`src/rtl/spi_cfg_sequencer.sv`:
```
// ============================================================================
// Module      : spi_cfg_sequencer
// Description : Round-robin arbiter plus 16-bit SPI mode-0 write-frame
//               serializer that shares one configuration link among requesters.
// Revision    : 1.0 - initial release
// ============================================================================
`default_nettype none

module spi_cfg_sequencer #(
    parameter int NUM_REQ = 2,
    parameter int CLK_DIV = 4
) (
    input  logic                 clk,
    input  logic                 rst,
    input  logic [NUM_REQ-1:0]   req_valid,
    input  logic [7*NUM_REQ-1:0] req_addr,
    input  logic [8*NUM_REQ-1:0] req_data,
    output logic [NUM_REQ-1:0]   req_ready,
    output logic [2:0]           grant_id,
    output logic                 busy,
    output logic                 done,
    output logic                 ncs,
    output logic                 sclk,
    output logic                 copi
);

    typedef enum logic [2:0] {
        IDLE  = 3'd0,
        SETUP = 3'd1,
        SHIFT = 3'd2,
        HOLD  = 3'd3,
        GAP   = 3'd4
    } state_t;

    localparam logic [7:0] DIV_LAST = 8'(CLK_DIV - 1);
    localparam logic [2:0] LAST_REQ = 3'(NUM_REQ - 1);

    state_t               state, state_nxt;
    logic [7:0]           div_cnt, div_cnt_nxt;
    logic [4:0]           bit_cnt, bit_cnt_nxt;
    logic [15:0]          shreg, shreg_nxt;
    logic [2:0]           ptr, ptr_nxt;
    logic [2:0]           offer_id, offer_id_nxt;
    logic [2:0]           grant_id_nxt;
    logic [NUM_REQ-1:0]   ready_nxt;
    logic                 busy_nxt, done_nxt, ncs_nxt, sclk_nxt, copi_nxt;

    logic [2:0]           win_hi, win_lo, winner;
    logic                 found_hi, found_lo, found;
    logic [6:0]           sel_addr;
    logic [7:0]           sel_data;
    logic                 div_last;

    assign div_last = (div_cnt == DIV_LAST);

    // Round-robin search: lowest requester at/above the pointer, else lowest below it.
    always_comb begin
        win_hi   = '0;
        win_lo   = '0;
        found_hi = 1'b0;
        found_lo = 1'b0;
        for (int i = NUM_REQ - 1; i >= 0; i--) begin
            if (req_valid[i]) begin
                if (3'(i) >= ptr) begin
                    win_hi   = 3'(i);
                    found_hi = 1'b1;
                end else begin
                    win_lo   = 3'(i);
                    found_lo = 1'b1;
                end
            end
        end
        found  = found_hi | found_lo;
        winner = found_hi ? win_hi : win_lo;
    end

    always_comb begin
        sel_addr = '0;
        sel_data = '0;
        for (int i = 0; i < NUM_REQ; i++) begin
            if (offer_id == 3'(i)) begin
                sel_addr = req_addr[7*i +: 7];
                sel_data = req_data[8*i +: 8];
            end
        end
    end

    always_comb begin
        state_nxt    = state;
        div_cnt_nxt  = div_cnt;
        bit_cnt_nxt  = bit_cnt;
        shreg_nxt    = shreg;
        ptr_nxt      = ptr;
        offer_id_nxt = offer_id;
        grant_id_nxt = grant_id;
        ready_nxt    = '0;
        busy_nxt     = busy;
        done_nxt     = 1'b0;
        ncs_nxt      = ncs;
        sclk_nxt     = sclk;
        copi_nxt     = copi;

        case (state)
            IDLE: begin
                if (req_ready != '0) begin
                    // Offer outstanding: this edge is the accept edge if the holder is still valid.
                    if ((req_ready & req_valid) != '0) begin
                        state_nxt    = SETUP;
                        div_cnt_nxt  = '0;
                        shreg_nxt    = {sel_addr, sel_data, 1'b0};
                        copi_nxt     = 1'b1;
                        ncs_nxt      = 1'b0;
                        busy_nxt     = 1'b1;
                        grant_id_nxt = offer_id;
                        ptr_nxt      = (offer_id == LAST_REQ) ? 3'd0 : offer_id + 3'd1;
                    end
                end else if (found) begin
                    offer_id_nxt = winner;
                    for (int i = 0; i < NUM_REQ; i++) begin
                        ready_nxt[i] = (winner == 3'(i));
                    end
                end
            end

            SETUP: begin
                div_cnt_nxt = div_cnt + 8'd1;
                if (div_last) begin
                    div_cnt_nxt = '0;
                    bit_cnt_nxt = '0;
                    sclk_nxt    = 1'b1;
                    state_nxt   = SHIFT;
                end
            end

            SHIFT: begin
                div_cnt_nxt = div_cnt + 8'd1;
                if (div_last) begin
                    div_cnt_nxt = '0;
                    if (bit_cnt == 5'd31) begin
                        state_nxt = HOLD;
                    end else begin
                        bit_cnt_nxt = bit_cnt + 5'd1;
                        if (bit_cnt[0]) begin
                            sclk_nxt = 1'b1;
                        end else begin
                            // Falling edge: present the next bit; zeros shift in after bit 0.
                            sclk_nxt  = 1'b0;
                            copi_nxt  = shreg[15];
                            shreg_nxt = {shreg[14:0], 1'b0};
                        end
                    end
                end
            end

            HOLD: begin
                div_cnt_nxt = div_cnt + 8'd1;
                if (div_last) begin
                    div_cnt_nxt = '0;
                    bit_cnt_nxt = '0;
                    ncs_nxt     = 1'b1;
                    done_nxt    = 1'b1;
                    state_nxt   = GAP;
                end
            end

            GAP: begin
                div_cnt_nxt = div_cnt + 8'd1;
                if (div_last) begin
                    div_cnt_nxt = '0;
                    if (bit_cnt == 5'd1) begin
                        bit_cnt_nxt = '0;
                        busy_nxt    = 1'b0;
                        state_nxt   = IDLE;
                    end else begin
                        bit_cnt_nxt = 5'd1;
                    end
                end
            end

            default: begin
                state_nxt = IDLE;
            end
        endcase
    end

    always_ff @(posedge clk or posedge rst) begin
        if (rst) begin
            state     <= IDLE;
            div_cnt   <= '0;
            bit_cnt   <= '0;
            shreg     <= '0;
            ptr       <= '0;
            offer_id  <= '0;
            grant_id  <= '0;
            req_ready <= '0;
            busy      <= 1'b0;
            done      <= 1'b0;
            ncs       <= 1'b1;
            sclk      <= 1'b0;
            copi      <= 1'b0;
        end else begin
            state     <= state_nxt;
            div_cnt   <= div_cnt_nxt;
            bit_cnt   <= bit_cnt_nxt;
            shreg     <= shreg_nxt;
            ptr       <= ptr_nxt;
            offer_id  <= offer_id_nxt;
            grant_id  <= grant_id_nxt;
            req_ready <= ready_nxt;
            busy      <= busy_nxt;
            done      <= done_nxt;
            ncs       <= ncs_nxt;
            sclk      <= sclk_nxt;
            copi      <= copi_nxt;
        end
    end

endmodule

`default_nettype wire

```
`config.mk`:
```
export PLATFORM = ihp-sg13g2
export DESIGN_NAME = spi_cfg_sequencer
export DESIGN_NICKNAME = d
export VERILOG_FILES = /design/src/rtl/spi_cfg_sequencer.sv
export SDC_FILE = /design/constraint.sdc
export NUM_CORES = 1
export LEC_CHECK = 0
export BUFFER_PORTS_ARGS = -buffer_cell sg13g2_buf_4
export CORE_MARGIN = 20
export CORE_UTILIZATION = 30
export CTS_BUF_LIST = sg13g2_buf_16
export DETAILED_ROUTE_END_ITERATION = 10
export PLACE_DENSITY = 0.59
export SETUP_SLACK_MARGIN = 0.4
export SLEW_MARGIN = 15
export SYNTH_ARGS = -nofsm -noshare
export SYNTH_HDL_FRONTEND = slang
export SYNTH_SLANG_ARGS = --single-unit
```
`constraint.sdc`:
```
create_clock -name clk -period 1.58 [get_ports clk]
set_input_delay 0.158 -clock clk [delete_from_list [all_inputs] [get_ports clk]]
set_output_delay 0.158 -clock clk [all_outputs]
set_load 0.01 [all_outputs]
```
`ihp-sg13g2_excerpts/config.mk`:
```
# Excerpt of ihp-sg13g2/config.mk
# A value set with ?= is a default, which the design's own settings replace.
export DONT_USE_CELLS += \
sg13g2_lgcp_1 \
sg13g2_sighold \
sg13g2_slgcp_1 \
sg13g2_dfrbp_2
export IO_PLACER_V ?= Metal2
export IO_PLACER_H ?= Metal3
export MIN_ROUTING_LAYER    ?= Metal2
export MAX_ROUTING_LAYER    ?= Metal5
```
`ihp-sg13g2_excerpts/tech.lef`:
```
# Excerpt of ihp-sg13g2/lef/sg13g2_tech.lef
LAYER Metal1
  TYPE ROUTING ;
  DIRECTION HORIZONTAL ;
  PITCH 0.42 ;
  WIDTH 0.16 ;
END Metal1
LAYER Metal2
  TYPE ROUTING ;
  DIRECTION VERTICAL ;
  PITCH 0.48 ;
  WIDTH 0.20 ;
END Metal2
LAYER Metal3
  TYPE ROUTING ;
  DIRECTION HORIZONTAL ;
  PITCH 0.42 ;
  WIDTH 0.20 ;
END Metal3
LAYER Metal4
  TYPE ROUTING ;
  DIRECTION VERTICAL ;
  PITCH 0.48 ;
  WIDTH 0.20 ;
END Metal4
LAYER Metal5
  TYPE ROUTING ;
  DIRECTION HORIZONTAL ;
  PITCH 0.42 ;
  WIDTH 0.20 ;
END Metal5
# Excerpt of ihp-sg13g2/lef/sg13g2_stdcell.lef
SITE CoreSite
  CLASS CORE ;
  SIZE 0.48 BY 3.78 ;
END CoreSite
```
`ihp-sg13g2_excerpts/setRC.tcl`:
```
# Excerpt of ihp-sg13g2/setRC.tcl
# kohm/um and pF/um, for estimates until the routed wires are extracted.
set_layer_rc -layer Metal2 -resistance 2.53519E-03 -capacitance 1.69121E-04
set_layer_rc -layer Metal3 -resistance 1.54329E-03 -capacitance 1.82832E-04
set_layer_rc -layer Metal4 -resistance 6.31424E-04 -capacitance 1.66454E-04
set_layer_rc -layer Metal5 -resistance 6.84051E-04 -capacitance 8.57431E-05
set_wire_rc -signal -resistance 2.07259E-03 -capacitance 1.73072E-04
set_wire_rc -clock -resistance 2.48603E-03 -capacitance 1.44812E-04
```
`ihp-sg13g2_excerpts/cells.lib`:
```
/* Excerpt of the cell library that the flow read, with its values unchanged. It holds, for a
   selection of cell families, the type with the most instances after synthesis of the first run.
   Some cells of the worst setup path after layout of the first run are included. Delay tables are
   given for some arcs of that path, cut to the rows and columns near its slews and loads. Other
   cells, attributes and tables are omitted. */
/* ihp-sg13g2/lib/sg13g2_stdcell_typ_1p20V_25C.lib */
library (sg13g2_stdcell_typ_1p20V_25C) {
  delay_model : table_lookup;
  capacitive_load_unit (1,pf);
  leakage_power_unit : "1pW";
  time_unit : "1ns";
  voltage_unit : "1V";
  nom_temperature : 25;
  nom_voltage : 1.2;
  operating_conditions (sg13g2_stdcell_typ_1p20V_25C) {
    process : 1;
    temperature : 25;
    voltage : 1.2;
  }
  lu_table_template (TIMING_DELAY_7x7ds1) {
    variable_1 : input_net_transition;
    variable_2 : total_output_net_capacitance;
  }
  cell (sg13g2_a21oi_1) {
    area : 9.072;
    cell_leakage_power : 114.477;
    pin (Y) {
      direction : "output";
      function : "!((A1*A2)+B1)";
      max_capacitance : 0.3;
    }
    pin (A1) {
      direction : "input";
      capacitance : 0.00301392;
      rise_capacitance : 0.00298592;
      fall_capacitance : 0.00304192;
    }
    pin (A2) {
      direction : "input";
      capacitance : 0.00304949;
      rise_capacitance : 0.00309582;
      fall_capacitance : 0.00300316;
    }
    pin (B1) {
      direction : "input";
      capacitance : 0.00287829;
      rise_capacitance : 0.0029488;
      fall_capacitance : 0.00280779;
    }
  }
  cell (sg13g2_buf_1) {
    area : 7.2576;
    pin (X) {
      direction : "output";
      function : "A";
      max_capacitance : 0.3;
      timing () {
        related_pin : "A";
        timing_sense : positive_unate;
        timing_type : combinational;
        cell_fall (TIMING_DELAY_7x7ds1) {
          index_1 ("0.0186, 0.0966, 0.174");
          index_2 ("0.001, 0.0234");
          values ( \
            "0.0526983, 0.107891", \
            "0.0854813, 0.142136", \
            "0.105421, 0.163464" \
          );
        }
      }
    }
    pin (A) {
      direction : "input";
      capacitance : 0.00226339;
      rise_capacitance : 0.00229273;
      fall_capacitance : 0.00223405;
    }
  }
  cell (sg13g2_dfrbpq_1) {
    area : 48.9888;
    cell_leakage_power : 510.516;
    pin (Q) {
      direction : "output";
      function : "IQ";
      max_capacitance : 0.3;
    }
    pin (CLK) {
      direction : "input";
      capacitance : 0.00276968;
      rise_capacitance : 0.00296935;
      fall_capacitance : 0.00253673;
    }
    pin (D) {
      direction : "input";
      capacitance : 0.00141962;
      rise_capacitance : 0.00140953;
      fall_capacitance : 0.00142972;
    }
    pin (RESET_B) {
      direction : "input";
      capacitance : 0.00508666;
      rise_capacitance : 0.00509659;
      fall_capacitance : 0.00507838;
    }
    ff (IQ,IQN) {
      clear : "RESET_B'";
      clocked_on : "CLK";
      next_state : "D";
    }
  }
  cell (sg13g2_mux2_1) {
    area : 18.144;
    cell_leakage_power : 246.339;
    pin (X) {
      direction : "output";
      function : "(!S*A0)+(S*A1)";
      max_capacitance : 0.3;
    }
    pin (A0) {
      direction : "input";
      capacitance : 0.00278055;
      rise_capacitance : 0.00282301;
      fall_capacitance : 0.00273808;
    }
    pin (A1) {
      direction : "input";
      capacitance : 0.00288461;
      rise_capacitance : 0.0029269;
      fall_capacitance : 0.00284232;
    }
    pin (S) {
      direction : "input";
      capacitance : 0.00505031;
      rise_capacitance : 0.00509659;
      fall_capacitance : 0.00500403;
    }
  }
  cell (sg13g2_nand2_1) {
    area : 7.2576;
    cell_leakage_power : 81.2456;
    pin (Y) {
      direction : "output";
      function : "!(A*B)";
      max_capacitance : 0.3;
    }
    pin (A) {
      direction : "input";
      capacitance : 0.00288593;
      rise_capacitance : 0.00292764;
      fall_capacitance : 0.00284422;
    }
    pin (B) {
      direction : "input";
      capacitance : 0.00297812;
      rise_capacitance : 0.00309603;
      fall_capacitance : 0.0028602;
    }
  }
  cell (sg13g2_nand3_1) {
    area : 9.072;
    pin (Y) {
      direction : "output";
      function : "!(A*B*C)";
      max_capacitance : 0.3;
      timing () {
        related_pin : "A";
        timing_sense : negative_unate;
        timing_type : combinational;
        cell_fall (TIMING_DELAY_7x7ds1) {
          index_1 ("0.0186, 0.0966, 0.174");
          index_2 ("0.001, 0.0234");
          values ( \
            "0.0439296, 0.180243", \
            "0.0694206, 0.217081", \
            "0.0856332, 0.252329" \
          );
        }
      }
    }
    pin (A) {
      direction : "input";
      capacitance : 0.00287977;
      rise_capacitance : 0.00291574;
      fall_capacitance : 0.0028438;
    }
    pin (B) {
      direction : "input";
      capacitance : 0.00300949;
      rise_capacitance : 0.00311491;
      fall_capacitance : 0.00290407;
    }
    pin (C) {
      direction : "input";
      capacitance : 0.00297917;
      rise_capacitance : 0.00310025;
      fall_capacitance : 0.00285809;
    }
  }
  cell (sg13g2_nor4_2) {
    area : 21.7728;
    pin (Y) {
      direction : "output";
      function : "!(A+B+C+D)";
      max_capacitance : 0.6;
      timing () {
        related_pin : "B";
        timing_sense : negative_unate;
        timing_type : combinational;
        cell_rise (TIMING_DELAY_7x7ds1) {
          index_1 ("0.0186, 0.0966");
          index_2 ("0.001, 0.0468");
          values ( \
            "0.106402, 0.381209", \
            "0.131772, 0.407908" \
          );
        }
      }
    }
    pin (A) {
      direction : "input";
      capacitance : 0.00575888;
      rise_capacitance : 0.00569235;
      fall_capacitance : 0.0058254;
    }
    pin (B) {
      direction : "input";
      capacitance : 0.00571716;
      rise_capacitance : 0.00569981;
      fall_capacitance : 0.0057345;
    }
    pin (C) {
      direction : "input";
      capacitance : 0.00567206;
      rise_capacitance : 0.00570015;
      fall_capacitance : 0.00564397;
    }
    pin (D) {
      direction : "input";
      capacitance : 0.00553397;
      rise_capacitance : 0.00571868;
      fall_capacitance : 0.00534926;
    }
  }
  cell (sg13g2_o21ai_1) {
    area : 9.072;
    cell_leakage_power : 126.64;
    pin (Y) {
      direction : "output";
      function : "!((A1+A2)*B1)";
      max_capacitance : 0.3;
      timing () {
        related_pin : "A1";
        timing_sense : negative_unate;
        timing_type : combinational;
        cell_rise (TIMING_DELAY_7x7ds1) {
          index_1 ("0.0966, 0.174, 0.3294");
          index_2 ("0.001, 0.0234, 0.039");
          values ( \
            "0.0953483, 0.256032, 0.363672", \
            "0.113884, 0.283765, 0.391799", \
            "0.14018, 0.334521, 0.447091" \
          );
        }
      }
    }
    pin (A1) {
      direction : "input";
      capacitance : 0.00337155;
      rise_capacitance : 0.00346418;
      fall_capacitance : 0.00327892;
    }
    pin (A2) {
      direction : "input";
      capacitance : 0.0033406;
      rise_capacitance : 0.00352754;
      fall_capacitance : 0.00315366;
    }
    pin (B1) {
      direction : "input";
      capacitance : 0.00320963;
      rise_capacitance : 0.00329962;
      fall_capacitance : 0.00311964;
    }
  }
}
```
Yosys cells after proc, flatten, opt, wreduce, memory -nomap -nowiden

Index checks and enable logic that the tools add are counted.

Bitwise gates (word level): 3
Equality and inequality tests: 20
Add/subtract/negate cells: 3
Muxes and demuxes: 69
Magnitude comparators: 2
Reduce and logical (&&, ||, !) cells: 22

Operators with widths:

| kind                                                                   | count |
|---|---|
| 16-bit two-way mux                                                     | 5 |
| 3-bit two-way mux                                                      | 14 |
| 8-bit two-way mux                                                      | 5 |
| 16-bit case mux with 2 select lines                                    | 1 |
| 1-bit two-way mux                                                      | 28 |
| 5-bit two-way mux                                                      | 4 |
| 2-bit != test (second input constant)                                  | 10 |
| 8-bit case mux with 2 select lines                                     | 1 |
| 3-bit case mux with 5 select lines                                     | 1 |
| 5-bit case mux with 3 select lines                                     | 1 |
| 7-bit two-way mux                                                      | 2 |
| 2-bit nonzero test                                                     | 7 |
| 5-bit AND reduction                                                    | 2 |
| 3-bit by 1-bit equality test with 1-bit output (second input constant) | 3 |
| 3-bit logical NOT                                                      | 3 |
| 3-bit AND reduction                                                    | 3 |
| 8-bit by 1-bit adder with 8-bit output (second input constant)         | 1 |
| 8-bit by 2-bit equality test with 1-bit output (second input constant) | 1 |
| 1-bit case mux with 2 select lines                                     | 4 |
| 4-bit AND reduction                                                    | 2 |
| 8-bit AND reduction                                                    | 1 |
| 3-bit by 2-bit equality test with 1-bit output (second input constant) | 2 |
| 1-bit by 3-bit >= comparator with 1-bit output (first input constant)  | 2 |
| 2-bit two-way mux                                                      | 3 |
| 13 further kinds                                                       | 13 |

Input port bits: 34
Output and inout port bits: 10
Register bits after elaboration: 48
Logic and storage cells: 132

Logic depth before layout (Yosys ltp)

Gate-level depths: netlist of the first run.

Depth after elaboration: 10
Depth in mapped cells: 8
Gate-level depth less buffers: 5

Worst setup path after synthesis of the first run

No wires, ideal clock.

Path kind: reg2reg
From: register div_cnt[6]
To: register shreg[15]
Path buffers: 3
Slack: 0.377 ns
Library setup time: 0.118 ns
Stages on the path, launching flop included: 9
Arrival time: 1.085 ns
Path through: dfrbpq_1 > nor4_2 > nand3_1 > buf_4 > o21ai_1 > nand4_1 > buf_4 > buf_16 > mux2_1

Word-level cells in the longest chain between the ends: 3

RTL lines:

| element                                        | RTL line | text |
|---|---|---|
| start, declared                                | 39       | `logic [7:0] div_cnt, div_cnt_nxt;` |
| start signal, assigned                         | 203      | `div_cnt <= div_cnt_nxt;` |
| 8-bit by 2-bit equality test with 1-bit output | 54       | `assign div_last = (div_cnt == DIV_LAST);` |
| 2-bit != test (no line)                        | --       |  |
| 6-bit AND reduction (no line)                  | --       |  |
| end signal, assigned                           | 205      | `shreg <= shreg_nxt;` |
| end, declared                                  | 41       | `logic [15:0] shreg, shreg_nxt;` |

No other way between the ends.
A chain may end at the register's enable or synchronous reset.

Final worst setup path of the first run

From: register div_cnt[2]
To: register shreg[2]

Same word-level chain as after synthesis.

Cells and area after synthesis of the first run, for the excerpt's cell types

Cells by type:

| cell type                     | count | total area (um^2) |
|---|---|---|
| dfrbpq_1                      | 41    | 2,008.5 |
| a21oi_1                       | 34    | 308.4 |
| nand2_1                       | 33    | 239.5 |
| o21ai_1                       | 26    | 235.9 |
| mux2_1                        | 18    | 326.6 |
| buf_1                         | 15    | 108.9 |
| nand3_1                       | 9     | 81.6 |
| nor4_2                        | 1     | 21.8 |
| types not in the excerpt (23) | 90    | 896.3 |
| all cells                     | 267   | 4,227.5 |

Cell delays on the worst setup path of the routed design of the first run

With extracted wires. A load is pins plus wire; the timer also models wire resistance, so a delay can differ from the table's value at that load.

Path kind: reg2reg
Launch clock arrival: 0.1604 ns

Arcs:

| cell type | pins   | edge in and out | input wire delay (ns) | input transition (ns) | fanout | load (pF) | cell delay (ns) | output arrival (ns) |
|---|---|---|---|---|---|---|---|---|
| dfrbpq_2  | CLK->Q | rise->fall      | 0.0000                | 0.0219                | 2      | 0.0164    | 0.1893          | 0.3497 |
| nor4_2    | B->Y   | fall->rise      | 0.0003                | 0.0380                | 2      | 0.0106    | 0.1706          | 0.5206 |
| nand3_1   | A->Y   | rise->fall      | 0.0002                | 0.1476                | 2      | 0.0104    | 0.1470          | 0.6678 |
| o21ai_1   | A1->Y  | fall->rise      | 0.0002                | 0.1222                | 1      | 0.0039    | 0.1230          | 0.7909 |
| nand4_1   | A->Y   | rise->fall      | 0.0000                | 0.0824                | 1      | 0.0037    | 0.1009          | 0.8918 |
| buf_2     | A->X   | fall->fall      | 0.0000                | 0.0858                | 4      | 0.0227    | 0.1219          | 1.0137 |
| buf_1     | A->X   | fall->fall      | 0.0003                | 0.0479                | 2      | 0.0065    | 0.0787          | 1.0927 |
| buf_1     | A->X   | fall->fall      | 0.0001                | 0.0301                | 1      | 0.0059    | 0.0697          | 1.1625 |
| mux2_1    | S->X   | fall->rise      | 0.0001                | 0.0280                | 1      | 0.0036    | 0.1274          | 1.2900 |

Arrival time: 1.2900 ns
Required time: 1.6245 ns
Slack: 0.3345 ns

==> reports/qor.yml, run 1 <==
worst_hold_path:
  min_path_cells: 2
  hp-start: "req_valid[1]"
  whs_endpoint: "req_ready[0]"
  hold_path.class: "primary input to flip-flop"
power_and_ir_drop:
  power_density_nw_per_um2: 480.8
  p_leak_nw: 529.8
  ir_drop_v: 0.01424
placed_design:
  dp_hpwl_mm: 6.217
  dp.cells: 315
  numPortBuffers: 41
  dp_slack_ns: 0.1947
  place_congestion: 0.5072
yosys:
  yosys_warnings: 1
  synth_common_cells: "dfrbpq_1 (41), a21oi_1 (34), nand2_1 (33)"
  synth_top_area_share_pct: 47.51
  synth_area_leaders: "dfrbpq_1 (48%), mux2_1 (7.7%), a21oi_1 (7.3%)"
  synth_top_area_cell: "dfrbpq_1"
  synthFlopType: "dfrbpq_1"
  synth_cells: 267
  netlist_area_sq_um: 4228
  synth_area_per_cell_sq_um: 15.83
  synth_cell_types: 31
  ys_seq_area_share_pct: 47.51
  ys_ff_latch: 41
  synth_most_common_cell: "dfrbpq_1"
timing:
  finalHoldViolCount: 0
  max_clock_freq_mhz: 802.9
  timing.final.crit_share_pct: 78.83
  fin_crit_ns: 1.246
  finalMaxSlewViolations: 0
  fanout_violations: 0
  fin_setup_tns_ns: 0
  skew_ns: 0.002444
  slew_headroom_pct: 85.71
  tightest_slew_ns: 0.3582
  setup_ws_ns: 0.3345
  setup_viol_count_final: 0
  rsz0062_at_grt: "true"
worst_setup_path:
  endpoint_kind: "flip-flop"
  crit_path_max_fanout: 4
  critical_path.reg2reg.endpoint: "shreg[2]"
  regToRegStartpoint: "div_cnt[2]"
  cp.required_ns: 1.62
  arrival_ns: 1.29
  start_kind: "flip-flop"
  r2r_slack_ns: 0.33
  r2r_cells: 8
  worstSetupPathType: "flip-flop to flip-flop"
floorplan:
  boundaryPins: 44
  num_rows: 30
  die_h_um: 158.7
  die_area_sq_um: 25190
  tap_cells: 0
  core_area_sq_um: 13390
  fp.dieW_um: 158.7
  initial_core_util_pct: 31.57
global_route:
  grt_max_degree: 9
  overflow: 0
  grt_pass1_wl_mm: 12.83
  antenna_found_initial: 0
  grt_util_all_layers_pct: 4.446
  grt_pass1_vias: 2091
route:
  wl_mm: 8.243
  drtPass1Iterations: 4
  drtIter0Drc: 90
  wl_per_cell_um: 23.48
  routed-via-count: 2013
  ant_nets: 0
  vias_per_cell: 5.735
  drc: 0
clock_network:
  clk_pin_slew_worst_paths_ns: 0.02
  cts_tree: "built"
  cts.sinks: 41
  cts_buffer_depth: 2
  h-tree-depth: 3
  clkLatencyLatePin_ns: 0.16
  clock-root-buffer: "buf_16"
  hold_buffers: 0
  cts_buffers: 9
finish:
  final_cells: 351
  layout-drive-gt1-share_pct: 21.65
  n_antenna_cell: 0
  fillCellCount: 836
  nets: 380
  area_delta_synth_final_pct: 30.00
flow_run:
  drv_cap: 0
outcome:
  status: "finished clean"
-- how the worst max path moves through the flow --
stage,cells after the start,endpoint,from
2_1_floorplan,8,shreg[15],div_cnt[2]
3_3_place_gp,6,shreg[3],div_cnt[2]
3_5_place_dp,6,shreg[4],div_cnt[2]
4_1_cts,8,shreg[2],div_cnt[2]
5_1_grt,8,shreg[2],div_cnt[2]
6_report,8,shreg[2],div_cnt[2]
-- flip-flops by register name (all words and copies together), names as in the netlist, 2 cells and up --
register / count
bit_cnt: 5
state: 3
req_ready: 2
shreg: 15
div_cnt: 8
-- cell type report --
type	count	area, sq um	area share [%]
Clock buffer	9	408.2	7.428
Clock inverter	7	38.10	0.6933
Inverter	9	48.99	0.8914
Multi-Input combinational cell	196	1987	36.15
Sequential cell	41	2018	36.71
Tie cell	2	14.52	0.2641
Timing Repair Buffer	87	981.6	17.86
-- cell usage in the layout, fill, tap and decap left out, drive strengths merged, types with 3 or more instances in the layout --
cell     n
buf     96
dfrbpq  41
a21oi   34
nand2   33
o21ai   26
mux2    18
inv     16
nor2b   16
nor2    15
nand3    9
nor3     7
nor4     6
and2     6
nand2b   5
a221oi   4
a21o     4
or2      3
-- repair_timing --
item,4_1_cts,5_1_grt
pin swaps,6,4
setup endpoints to repair,28,29
resized for setup,15,4
setup buffers,10,10
-- critical path, stage by stage (launching register included) --
cell and delay, ns:
dfrbpq_2 0.19, nor4_2 0.17, nand3_1 0.15, o21ai_1 0.12, nand4_1 0.10, buf_2 0.12, buf_1 0.08, buf_1 0.07
mux2_1 0.13
-- report_power, final --
group / total [mW] / internal, mW / switching (mW)
Combinational: 0.0784 / 0.0499 / 0.0284
Sequential: 1.39 / 1.39 / 0
Clock: 1.18 / 0.839 / 0.339
-- through the flow --
stage | hold WS, ns | cell area (sq um) | total power [mW] | util, %
floorplan | 0.2336 | 4235 | 1.421 | -
global placement | 0.2887 | 4824 | 1.473 | 36.03
detailed placement | 0.2820 | 4824 | 1.474 | 36.03
CTS | 0.1488 | 5389 | 2.665 | 40.24
global route | 0.1537 | 5496 | 2.700 | 41.04
finish | 0.1600 | 5496 | 2.643 | 41.04
-- cell families after synthesis --
kind of cell	count (synthesis)	share of synthesized area [%]
AND/OR/NAND/NOR	107	22.15
AO/OA/AOI/OAI	69	15.71
flip-flops	41	47.51
buffers and inverters	29	6.052
multiplexers	18	7.725
XOR/XNOR	2	0.6867
other	1	0.1717
-- metal layers --
layer / up-vias / global-route usage (%) / wire, um
Metal5: - / 0 / 3
Metal4: 2 / 0 / 112
Metal3: 27 / 6.943 / 3492
Metal2: 870 / 11.36 / 4635
Metal1: 1114 / - / -
(Power assumes the default switching activity.)
==> run 2, diff against run 1 <==
Clock period 1.58 ns to 1.25 ns, I/O delays scaled along.
==> run 2 against run 1 <==
  * Utilization grew 3.2 points
  * Final area grew 7.8%
  * Total power grew 27%
==> reports/qor.yml, run 2 (same netlist as run 1, synthesis figures left out) <==
placed_design:
  dpl_cell_area_sq_um: 5004
  numPortBuffers: 41
  place_congestion: 0.5131
  dp_hpwl_mm: 6.476
floorplan:
  die_h_um: 158.7
  boundaryPins: 44
  die_area_sq_um: 25190
  num_rows: 30
  initial_core_util_pct: 31.57
  fp.dieW_um: 158.7
  tap_cells: 0
  core_area_sq_um: 13390
power_and_ir_drop:
  p_comb_share_pct: 3.0
  power_switching_share_pct: 14.33
  power_density_nw_per_um2: 567.6
  p_int_mw: 2.879
  pwr-share-clk_pct: 44.9
  ir_drop_v: 0.01829
  pwr-share-seq_pct: 52.1
  p_leak_nw: 509.3
  p_switching_mw: 0.4818
timing:
  slew_headroom_pct: 89.26
  setup_viol_count_final: 0
  tightest_slew_ns: 0.2694
  rsz0062_at_grt: "true"
  finalHoldViolCount: 0
  timing.final.crit_share_pct: 93.34
  max_clock_freq_mhz: 857.1
  skew_ns: 0.003227
  fin_crit_ns: 1.167
  finalMaxSlewViolations: 0
  fanout_violations: 0
finish:
  nets: 408
  layout-drive-gt1-share_pct: 27.70
  layout_commonest_cell: "buf_1"
  layout_common_cells: "buf_1 (49), buf_4 (46), dfrbpq_1 (32)"
  largest_register_ffs: 15
  fin_util_pct: 44.23
  regMostFlops: "shreg"
  final_area_sq_um: 5922
  n_antenna_cell: 0
  area_delta_synth_final_pct: 40.09
  top_regs: "shreg: 15 flops, div_cnt: 8 flops, bit_cnt: 5 flops"
route:
  wl_metal3_mm: 3.677
  vias_per_cell: 5.760
  drtPass1Iterations: 4
  wl_mm: 8.958
  routed-wl-metal4_um: 202
  ant_nets: 0
  wl_per_cell_um: 23.64
  routed-via-count: 2183
  drc: 0
  drtIter0Drc: 81
  drt-metal2-wl_mm: 5.078
flow_run:
  drv_cap: 0
global_route:
  grt_max_degree: 9
  grt_util_all_layers_pct: 4.892
  grt_pass1_wl_mm: 14.03
  antenna_found_initial: 0
  overflow: 0
  grt_pass1_vias: 2200
clock_network:
  clkLatencyLatePin_ns: 0.16
  cts.sinks: 41
  clock-root-buffer: "buf_16"
  hold_buffers: 0
  cts_buffers: 9
  cts_tree: "built"
  cts_buffer_depth: 2
  h-tree-depth: 3
  clk_pin_slew_worst_paths_ns: 0.02
worst_setup_path:
  endpoint_kind: "flip-flop"
  arrival_ns: 1.21
  cp.required_ns: 1.29
  worstSetupPathType: "flip-flop to flip-flop"
  start_kind: "flip-flop"
  crit_path_max_fanout: 7
worst_hold_path:
  hold_path.class: "primary input to flip-flop"
outcome:
  status: "finished clean"
-- run 2: stage by stage --
step	hold WS [ns]	setup slack, ns	setup TNS [ns]	power (mW)	cells
detailed placement	0.2891	-0.04241	-0.3852	1.867	331
floorplan	0.2008	0.1115	0	1.796	268
global placement	0.2801	0.002157	0	1.865	331
global route	0.1139	0.02189	0	3.446	379
finish	0.1278	0.08321	0	3.362	379
CTS	0.1121	0.08686	0	3.384	371
-- run 2: layout make-up --
cell class              instances  area [sq um]
fillers                       820          7468
flip-flops and latches         41          2025
clock inverters                 7         38.10
inverters                       9         52.62
clock buffers                   9         408.2
repair buffers                115          1350
tie cells                       2         14.52
multi-input cells             196          2034
-- run 2: path summary, 6_finish.rpt --
path | depth (start not counted) | slack, ns | startpoint | end
min | 2 | 0.13 | req_valid[1] | req_ready[0]
max | 7 | 0.08 | div_cnt[5] | shreg[9]
max in group asynchronous | 4 | 0.68 | rst | bit_cnt[1]
max reg2reg | 7 | 0.08 | div_cnt[5] | shreg[9]
min reg2reg | 2 | 0.29 | sclk | sclk
min in group asynchronous | 2 | 0.19 | rst | div_cnt[1]
-- run 2: critical path, stage by stage, from the launching register on --
cell,delay (ns)
dfrbpq_2,0.19
nor4_2,0.16
nand3_1,0.13
o21ai_1,0.12
nand4_1,0.10
buf_2,0.13
buf_8,0.10
mux2_1,0.13
-- run 2: layer usage --
layer	share of wire [%]	track usage [%]	up-vias
Metal5	0	0	-
Metal4	2.3	0	0
Metal3	41	7.079	34
Metal2	57	13.24	976
Metal1	-	-	1173
-- run 2: what timing repair did --
item	in CTS	in global routing
pin swaps	15	19
setup endpoints to repair	41	41
gates resized for setup	29	17
setup buffers	24	8
-- run 2: power groups by stage --
| stage | Sequential [mW] | Clock (mW) | Combinational (mW) |
|---|---|---|---|
| after floorplan | 1.76 | 0 | 0.0319 |
| after global placement | 1.76 | 0 | 0.101 |
| after detailed placement | 1.76 | 0 | 0.102 |
| after CTS | 1.75 | 1.53 | 0.103 |
| after global routing | 1.75 | 1.58 | 0.111 |
| final | 1.75 | 1.51 | 0.101 |
